$ cat src/rtl/age_select_tree_pkg.sv
// rtl/age_select_tree_pkg.sv - shared constants and tree-indexing helper for the age select tree
package age_select_tree_pkg;

  localparam int ROB_TAG_W   = 8;
  localparam int DEF_ENTRIES = 8;

  // Nodes are numbered heap-style: root is 1, children of n are 2n and 2n+1.
  function automatic int node_depth(input int n);
    return $clog2(n + 1) - 1;
  endfunction

endpackage

$ cat src/rtl/age_select_tree_if.sv
// rtl/age_select_tree_if.sv - request/result handshake bundle for the age select tree
interface age_select_tree_if
  import age_select_tree_pkg::*;
#(
  parameter int WIDTH   = ROB_TAG_W,
  parameter int ENTRIES = DEF_ENTRIES
);
  localparam int LEVELS = $clog2(ENTRIES);

  logic                       in_valid;
  logic                       in_ready;
  logic [ENTRIES*WIDTH-1:0]   in_keys;
  logic [ENTRIES-1:0]         in_lane_vld;
  logic [WIDTH-1:0]           in_base;
  logic                       in_wrap;
  logic                       in_find_max;
  logic                       out_valid;
  logic                       out_ready;
  logic                       out_found;
  logic [WIDTH-1:0]           out_key;
  logic [LEVELS-1:0]          out_index;

  modport master (
    output in_valid, in_keys, in_lane_vld, in_base, in_wrap, in_find_max, out_ready,
    input  in_ready, out_valid, out_found, out_key, out_index
  );

  modport slave (
    input  in_valid, in_keys, in_lane_vld, in_base, in_wrap, in_find_max, out_ready,
    output in_ready, out_valid, out_found, out_key, out_index
  );

endinterface

$ cat src/rtl/age_select_tree_node.sv
// rtl/age_select_tree_node.sv - combinational 2-input compare-select node (age_cmp_node)
module age_cmp_node
  import age_select_tree_pkg::*;
#(
  parameter int WIDTH = ROB_TAG_W,
  parameter int IDXW  = 3
) (
  input  logic             find_max,
  input  logic             a_pres,
  input  logic [WIDTH-1:0] a_eff,
  input  logic [WIDTH-1:0] a_orig,
  input  logic [IDXW-1:0]  a_idx,
  input  logic             b_pres,
  input  logic [WIDTH-1:0] b_eff,
  input  logic [WIDTH-1:0] b_orig,
  input  logic [IDXW-1:0]  b_idx,
  output logic             y_pres,
  output logic [WIDTH-1:0] y_eff,
  output logic [WIDTH-1:0] y_orig,
  output logic [IDXW-1:0]  y_idx
);

  logic b_better;
  logic pick_b;

  // Side a always holds the lower lane indices, so ties fall to a.
  always_comb begin
    b_better = find_max ? (b_eff > a_eff) : (b_eff < a_eff);
    pick_b   = b_pres & (~a_pres | b_better);
    y_pres   = a_pres | b_pres;
    y_eff    = '0;
    y_orig   = '0;
    y_idx    = '0;
    if (pick_b) begin
      y_eff  = b_eff;
      y_orig = b_orig;
      y_idx  = b_idx;
    end else if (a_pres) begin
      y_eff  = a_eff;
      y_orig = a_orig;
      y_idx  = a_idx;
    end
  end

endmodule

$ cat src/rtl/age_select_tree.sv
// rtl/age_select_tree.sv - pipelined N-way min/max (oldest/youngest) select with wrap-relative keys
module age_select_tree
  import age_select_tree_pkg::*;
#(
  parameter int WIDTH   = ROB_TAG_W,
  parameter int ENTRIES = DEF_ENTRIES
) (
  input logic             clk,
  input logic             rst_n,
  age_select_tree_if.slave bus
);

  localparam int LEVELS = $clog2(ENTRIES);
  localparam int IDXW   = LEVELS;

  logic stall;
  logic en;

  logic             lf_pres [ENTRIES];
  logic [WIDTH-1:0] lf_eff  [ENTRIES];
  logic [WIDTH-1:0] lf_orig [ENTRIES];
  logic [IDXW-1:0]  lf_idx  [ENTRIES];

  logic             nd_pres [1:ENTRIES-1];
  logic [WIDTH-1:0] nd_eff  [1:ENTRIES-1];
  logic [WIDTH-1:0] nd_orig [1:ENTRIES-1];
  logic [IDXW-1:0]  nd_idx  [1:ENTRIES-1];

  logic             pres_d [1:ENTRIES-1];
  logic             pres_q [1:ENTRIES-1];
  logic [WIDTH-1:0] eff_d  [1:ENTRIES-1];
  logic [WIDTH-1:0] eff_q  [1:ENTRIES-1];
  logic [WIDTH-1:0] orig_d [1:ENTRIES-1];
  logic [WIDTH-1:0] orig_q [1:ENTRIES-1];
  logic [IDXW-1:0]  idx_d  [1:ENTRIES-1];
  logic [IDXW-1:0]  idx_q  [1:ENTRIES-1];

  logic vld_d  [1:LEVELS];
  logic vld_q  [1:LEVELS];
  logic fmax_d [1:LEVELS];
  logic fmax_q [1:LEVELS];

  assign stall        = vld_q[LEVELS] & ~bus.out_ready;
  assign en           = ~stall;
  assign bus.in_ready = en;

  // Gating presence with in_valid makes bubbles travel as all-absent trees.
  for (genvar i = 0; i < ENTRIES; i++) begin : g_leaf
    assign lf_orig[i] = bus.in_keys[i*WIDTH +: WIDTH];
    assign lf_eff[i]  = bus.in_wrap ? (lf_orig[i] - bus.in_base) : lf_orig[i];
    assign lf_pres[i] = bus.in_lane_vld[i] & bus.in_valid;
    assign lf_idx[i]  = IDXW'(i);
  end

  for (genvar n = 1; n < ENTRIES; n++) begin : g_node
    logic             a_pres, b_pres, fmax;
    logic [WIDTH-1:0] a_eff, b_eff, a_orig, b_orig;
    logic [IDXW-1:0]  a_idx, b_idx;

    if (2 * n >= ENTRIES) begin : g_from_leaf
      assign a_pres = lf_pres[2*n-ENTRIES];
      assign a_eff  = lf_eff[2*n-ENTRIES];
      assign a_orig = lf_orig[2*n-ENTRIES];
      assign a_idx  = lf_idx[2*n-ENTRIES];
      assign b_pres = lf_pres[2*n+1-ENTRIES];
      assign b_eff  = lf_eff[2*n+1-ENTRIES];
      assign b_orig = lf_orig[2*n+1-ENTRIES];
      assign b_idx  = lf_idx[2*n+1-ENTRIES];
      assign fmax   = bus.in_find_max;
    end else begin : g_from_reg
      assign a_pres = pres_q[2*n];
      assign a_eff  = eff_q[2*n];
      assign a_orig = orig_q[2*n];
      assign a_idx  = idx_q[2*n];
      assign b_pres = pres_q[2*n+1];
      assign b_eff  = eff_q[2*n+1];
      assign b_orig = orig_q[2*n+1];
      assign b_idx  = idx_q[2*n+1];
      assign fmax   = fmax_q[LEVELS-1-node_depth(n)];
    end

    age_cmp_node #(.WIDTH(WIDTH), .IDXW(IDXW)) u_node (
      .find_max (fmax),
      .a_pres   (a_pres),
      .a_eff    (a_eff),
      .a_orig   (a_orig),
      .a_idx    (a_idx),
      .b_pres   (b_pres),
      .b_eff    (b_eff),
      .b_orig   (b_orig),
      .b_idx    (b_idx),
      .y_pres   (nd_pres[n]),
      .y_eff    (nd_eff[n]),
      .y_orig   (nd_orig[n]),
      .y_idx    (nd_idx[n])
    );
  end

  always_comb begin
    for (int n = 1; n < ENTRIES; n++) begin
      pres_d[n] = pres_q[n];
      eff_d[n]  = eff_q[n];
      orig_d[n] = orig_q[n];
      idx_d[n]  = idx_q[n];
      if (en) begin
        pres_d[n] = nd_pres[n];
        eff_d[n]  = nd_eff[n];
        orig_d[n] = nd_orig[n];
        idx_d[n]  = nd_idx[n];
      end
    end
    vld_d[1]  = en ? bus.in_valid    : vld_q[1];
    fmax_d[1] = en ? bus.in_find_max : fmax_q[1];
    for (int s = 2; s <= LEVELS; s++) begin
      vld_d[s]  = en ? vld_q[s-1]  : vld_q[s];
      fmax_d[s] = en ? fmax_q[s-1] : fmax_q[s];
    end
  end

  always_ff @(posedge clk or negedge rst_n) begin
    if (!rst_n) begin
      for (int n = 1; n < ENTRIES; n++) begin
        pres_q[n] <= 1'b0;
        eff_q[n]  <= '0;
        orig_q[n] <= '0;
        idx_q[n]  <= '0;
      end
      for (int s = 1; s <= LEVELS; s++) begin
        vld_q[s]  <= 1'b0;
        fmax_q[s] <= 1'b0;
      end
    end else begin
      for (int n = 1; n < ENTRIES; n++) begin
        pres_q[n] <= pres_d[n];
        eff_q[n]  <= eff_d[n];
        orig_q[n] <= orig_d[n];
        idx_q[n]  <= idx_d[n];
      end
      for (int s = 1; s <= LEVELS; s++) begin
        vld_q[s]  <= vld_d[s];
        fmax_q[s] <= fmax_d[s];
      end
    end
  end

  assign bus.out_valid = vld_q[LEVELS];
  assign bus.out_found = pres_q[1];
  assign bus.out_key   = orig_q[1];
  assign bus.out_index = idx_q[1];

endmodule

$ cat src/flat_wrapper.sv
// flat-port wrapper written by rule: the top's interface ports become plain ports
module age_select_tree_flat import age_select_tree_pkg::*;
#(
  parameter int WIDTH   = ROB_TAG_W,
  parameter int ENTRIES = DEF_ENTRIES
)
  (clk, rst_n, bus_in_valid, bus_in_keys, bus_in_lane_vld, bus_in_base, bus_in_wrap, bus_in_find_max, bus_out_ready, bus_in_ready, bus_out_valid, bus_out_found, bus_out_key, bus_out_index);
  age_select_tree_if #(.WIDTH(WIDTH), .ENTRIES(ENTRIES)) bus_i ();
  input logic clk;
  input logic rst_n;
  input wire logic [$bits(bus_i.in_valid)-1:0] bus_in_valid;
  input wire logic [$bits(bus_i.in_keys)-1:0] bus_in_keys;
  input wire logic [$bits(bus_i.in_lane_vld)-1:0] bus_in_lane_vld;
  input wire logic [$bits(bus_i.in_base)-1:0] bus_in_base;
  input wire logic [$bits(bus_i.in_wrap)-1:0] bus_in_wrap;
  input wire logic [$bits(bus_i.in_find_max)-1:0] bus_in_find_max;
  input wire logic [$bits(bus_i.out_ready)-1:0] bus_out_ready;
  output wire logic [$bits(bus_i.in_ready)-1:0] bus_in_ready;
  output wire logic [$bits(bus_i.out_valid)-1:0] bus_out_valid;
  output wire logic [$bits(bus_i.out_found)-1:0] bus_out_found;
  output wire logic [$bits(bus_i.out_key)-1:0] bus_out_key;
  output wire logic [$bits(bus_i.out_index)-1:0] bus_out_index;
  assign bus_i.in_valid = bus_in_valid;
  assign bus_i.in_keys = bus_in_keys;
  assign bus_i.in_lane_vld = bus_in_lane_vld;
  assign bus_i.in_base = bus_in_base;
  assign bus_i.in_wrap = bus_in_wrap;
  assign bus_i.in_find_max = bus_in_find_max;
  assign bus_i.out_ready = bus_out_ready;
  assign bus_in_ready = bus_i.in_ready;
  assign bus_out_valid = bus_i.out_valid;
  assign bus_out_found = bus_i.out_found;
  assign bus_out_key = bus_i.out_key;
  assign bus_out_index = bus_i.out_index;
  age_select_tree #(.WIDTH(WIDTH), .ENTRIES(ENTRIES)) u_core (.clk(clk), .rst_n(rst_n), .bus(bus_i));
endmodule
$ cat config.mk
export PLATFORM = asap7
export DESIGN_NAME = age_select_tree_flat
export DESIGN_NICKNAME = d
export VERILOG_FILES = /design/src/rtl/age_select_tree_pkg.sv /design/src/rtl/age_select_tree_if.sv /design/src/rtl/age_select_tree_node.sv /design/src/rtl/age_select_tree.sv /design/src/flat_wrapper.sv
export SDC_FILE = /design/constraint.sdc
export NUM_CORES = 1
export LEC_CHECK = 0
export BUFFER_PORTS_ARGS = -buffer_cell BUFx4_ASAP7_75t_R
export CAP_MARGIN = 20
export CORE_AREA = 1.5 1.5 23.1 23.3
export CORNER = BC
export DETAILED_ROUTE_END_ITERATION = 10
export DIE_AREA = 0 0 24.6 24.8
export MAX_ROUTING_LAYER = M5
export PLACE_DENSITY = 0.63
export REMOVE_ABC_BUFFERS = 1
export SYNTH_ARGS = -nofsm -noshare
export SYNTH_HDL_FRONTEND = slang
export SYNTH_SLANG_ARGS = --single-unit
$ cat constraint.sdc
# times in ps, capacitances in fF
create_clock -name clk -period 510 [get_ports clk]
set_input_delay 51 -clock clk [delete_from_list [all_inputs] [get_ports clk]]
set_output_delay 51 -clock clk [all_outputs]
set_load 5 [all_outputs]
==> results_dict.tcl <==
set metrics [dict create \
    slew_violations 0 \
    synth_common_cells "INVx1 (182), DFFASRHQNx1 (128), AND2x2 (107)" \
    grt-ovfl-total 0 \
    outcome "complete, no violations" \
    crit_required_ps 548 \
    grt_max_degree 104 \
    syn_area_sq_um 184 \
    p_sw_share_pct 36.9 \
    timing_worst_slew_pin_value_ps 299 \
    clkLatencyLatePin_ps 62 \
    slew_headroom_pct 6.45 \
    postCtsHoldBufs 0 \
    layout-drive-gt1-share_pct 36.3 \
    cts-root-buf "BUFx8" \
    die_h_um 24.8 \
    synth_flop_cell "DFFASRHQNx1" \
    path_clk_slew_ps 10 \
    syn-instance-count 1407 \
    yosysMostFrequentCell "INVx1" \
    vias 14300 \
    grt_setup_unrepaired "no" \
    routed_wl_um 4720 \
    post_drt_wl_per_cell_um 2.69 \
    syn2layout_area_growth_pct 11.8 \
    grt_usage_pct 11.8 \
    dp_hpwl_um 3680 \
    ant_nets 0 \
    fillers 2360 \
    p_leak_nw 115 \
    period_minus_slack_ps 440 \
    grt_pass1_vias 12515 \
    diodes 0 \
    final_area_sq_um 205 \
    p_switching_mw 0.694 \
    dpl.cell_count 1723 \
    pre_cts_ws_ps 26.4 \
    synth.distinct_cells 48 \
    finalNonFillerCells 1754 \
    io_buffer_count 99 \
    post_cts_resize_count 0 \
    setup_viol 0 \
    fin_util_pct 44.1 \
    cp-end-kind "flop" \
    dpl_cell_area_sq_um 198 \
    dieWidth_um 24.6 \
    cts_buffers 17 \
    hold_ws_ps 4.94 \
    grt_pass1_wl_um 7080 \
    vdd_drop_max_uv 4870 \
    m2_length_um 1880 \
    vias_per_cell 8.15 \
    seqPwrFrac_pct 26.1 \
    final_nets 1676 \
    yosysSeqAreaShare_pct 26.4 \
    cts_htree_levels 4 \
    cts_num_sinks 128 \
    synth_seq_cells 128 \
    dieArea_sq_um 610 \
    worst_slack_ps 70.1 \
    fmax_mhz 2270 \
    synth_top_area_share_pct 26.4 \
    hold_viol_final 0 \
    boundaryPins 100 \
    setup.worst_path.class "input port to flop" \
    yosys-top-cells-area "DFFASRHQNx1 (26%), XNOR2x2 (7.4%), AO221x1 (5.3%), AND2x2 (5.1%), NAND2x1 (4.4%)" \
    yosysWarnings 1 \
    initial_utilization_pct 39.5 \
    skew_ps 8.47 \
    power_frac_clock_pct 29.4 \
    drc 0 \
    postCtsSetupBuffers 0 \
    place.gp.congestion 0.668 \
    p_int_mw 1.19 \
    crit_path_start_kind "input port" \
    path_max_fanout 31 \
    clk_path_buf_depth 2 \
    coreArea_sq_um 465 \
    firstDrtPassIters 4 \
    synth_top_cell_by_area "DFFASRHQNx1" \
    min_period_over_period_pct 86.3 \
    row_count 80 \
    crit_arrival_ps 478 \
    p_per_area_nw_per_um2 9150 \
    m3RoutedLength_um 2250 \
    hold_path_class "input port to asynchronous set/reset pin" \
    drt_iter0_drc 541 \
    dr_wl_m4_um 449 \
    combPwrFrac_pct 44.5 \
    synth_area_per_cell_sq_um 0.130 \
    cap_violations 0 \
    cts_tree "built" \
    async_flop_share_pct 100 \
]
-- metal layers --
metal / global-route usage [%] / share of wire [%] / up-vias
M1: - / - / 5229
M2: 22.6 / 40 / 8046
M3: 17.8 / 48 / 906
M4: 1.75 / 9.5 / 119
M5: 2.14 / 2.9 / 0
M6: - / 0 / 0
M7: - / 0 / -
-- worst max-delay path, cell delays in order --
cell	delay, ps
BUFx4	33
INVx2	50
NAND2x1	35
MAJx2	22
AOI221x1	18
OR5x1	36
AND5x1	26
AND2x2	22
OR5x1	38
AO32x1	23
AO221x1	38
NOR2x1	37
AO221x1	30
-- power groups by stage --
| stage | sequential, mW | combinational, mW | clock (mW) |
|---|---|---|---|
| after detailed placement | 0.496 | 0.833 | 0 |
| after floorplan | 0.479 | 0.687 | 0 |
| after global placement | 0.495 | 0.828 | 0 |
| after global routing | 0.496 | 0.871 | 0.570 |
| after CTS | 0.491 | 0.835 | 0.557 |
| final | 0.491 | 0.836 | 0.552 |
-- logic make-up after synthesis --
| kind of cell | synth area share (%) |
|---|---|
| AOI/OAI and AO/OA | 30.5 |
| xor gates and xnor gates | 9.01 |
| adders and majority gates | 4.53 |
| buffers and inverters | 8.61 |
| DFF | 26.4 |
| other | 0.0238 |
| and+or+nand+nor | 20.9 |
-- stage by stage --
stage	power (mW)	setup TNS (ps)
final	1.88	0
after floorplan	1.17	-26823
after CTS	1.88	0
after detailed placement	1.33	0
after global placement	1.32	0
after global routing	1.94	0
-- worst paths after layout --
kind	from	to	slack [ps]	cells past startpoint
worst max-delay path	bus_in_base[2]	u_core.g_node[3].b_eff[0]	70	13
worst min-delay path	rst_n	u_core.g_node[3].a_orig[3]	5	1
worst max register to register	u_core.bus.out_valid	u_core.g_node[2].a_eff[0]	175	6
worst min register to register	u_core.bus.out_index[2]	u_core.bus.out_index[2]	39	1
max in group asynchronous	rst_n	u_core.g_node[1].fmax	335	2
min in group clk	bus_in_keys[17]	u_core.g_node[2].b_orig[1]	11	2
-- placed cells by master (no fill, tap or decap), drive strengths merged, types with 19 or more instances in the layout --
| cell type | count |
|---|---|
| AND2 | 109 |
| AND3 | 44 |
| AO21 | 80 |
| AO221 | 70 |
| AO222 | 23 |
| AO32 | 19 |
| AOI21 | 56 |
| BUF | 139 |
| DFFASRHQN | 128 |
| INV | 198 |
| MAJ | 51 |
| NAND2 | 94 |
| NOR2 | 48 |
| OA21 | 23 |
| OA211 | 54 |
| OR2 | 19 |
| OR3 | 47 |
| TIEHI | 128 |
| XNOR2 | 87 |
-- registers in the layout, summed over array words and instances (netlist names) --
register and count:
u_core.bus.out_found 1, u_core.bus.out_index 3, u_core.bus.out_key 8, u_core.bus.out_valid 1, u_core.g_node.a_eff 24, u_core.g_node.a_idx 4, u_core.g_node.a_orig 24, u_core.g_node.a_pres 3
u_core.g_node.b_eff 24, u_core.g_node.b_idx 5, u_core.g_node.b_orig 24, u_core.g_node.b_pres 3, u_core.g_node.fmax 2, u_core.vld_q 2
-- area by class of cell --
type                            count  area [sq um]  share of cell area, %
Clock buffer                       24          6.50                   3.17
Clock inverter                      7         0.583                  0.284
Inverter                          191          8.56                   4.17
Multi-Input combinational cell   1001           119                   58.1
Sequential cell                   128          48.5                   23.6
Tap cell                          160          4.67                   2.27
Tie cell                          128          5.60                   2.73
Timing Repair Buffer              115          11.6                   5.66
No activity file was read; power rests on OpenSTA's default activity.
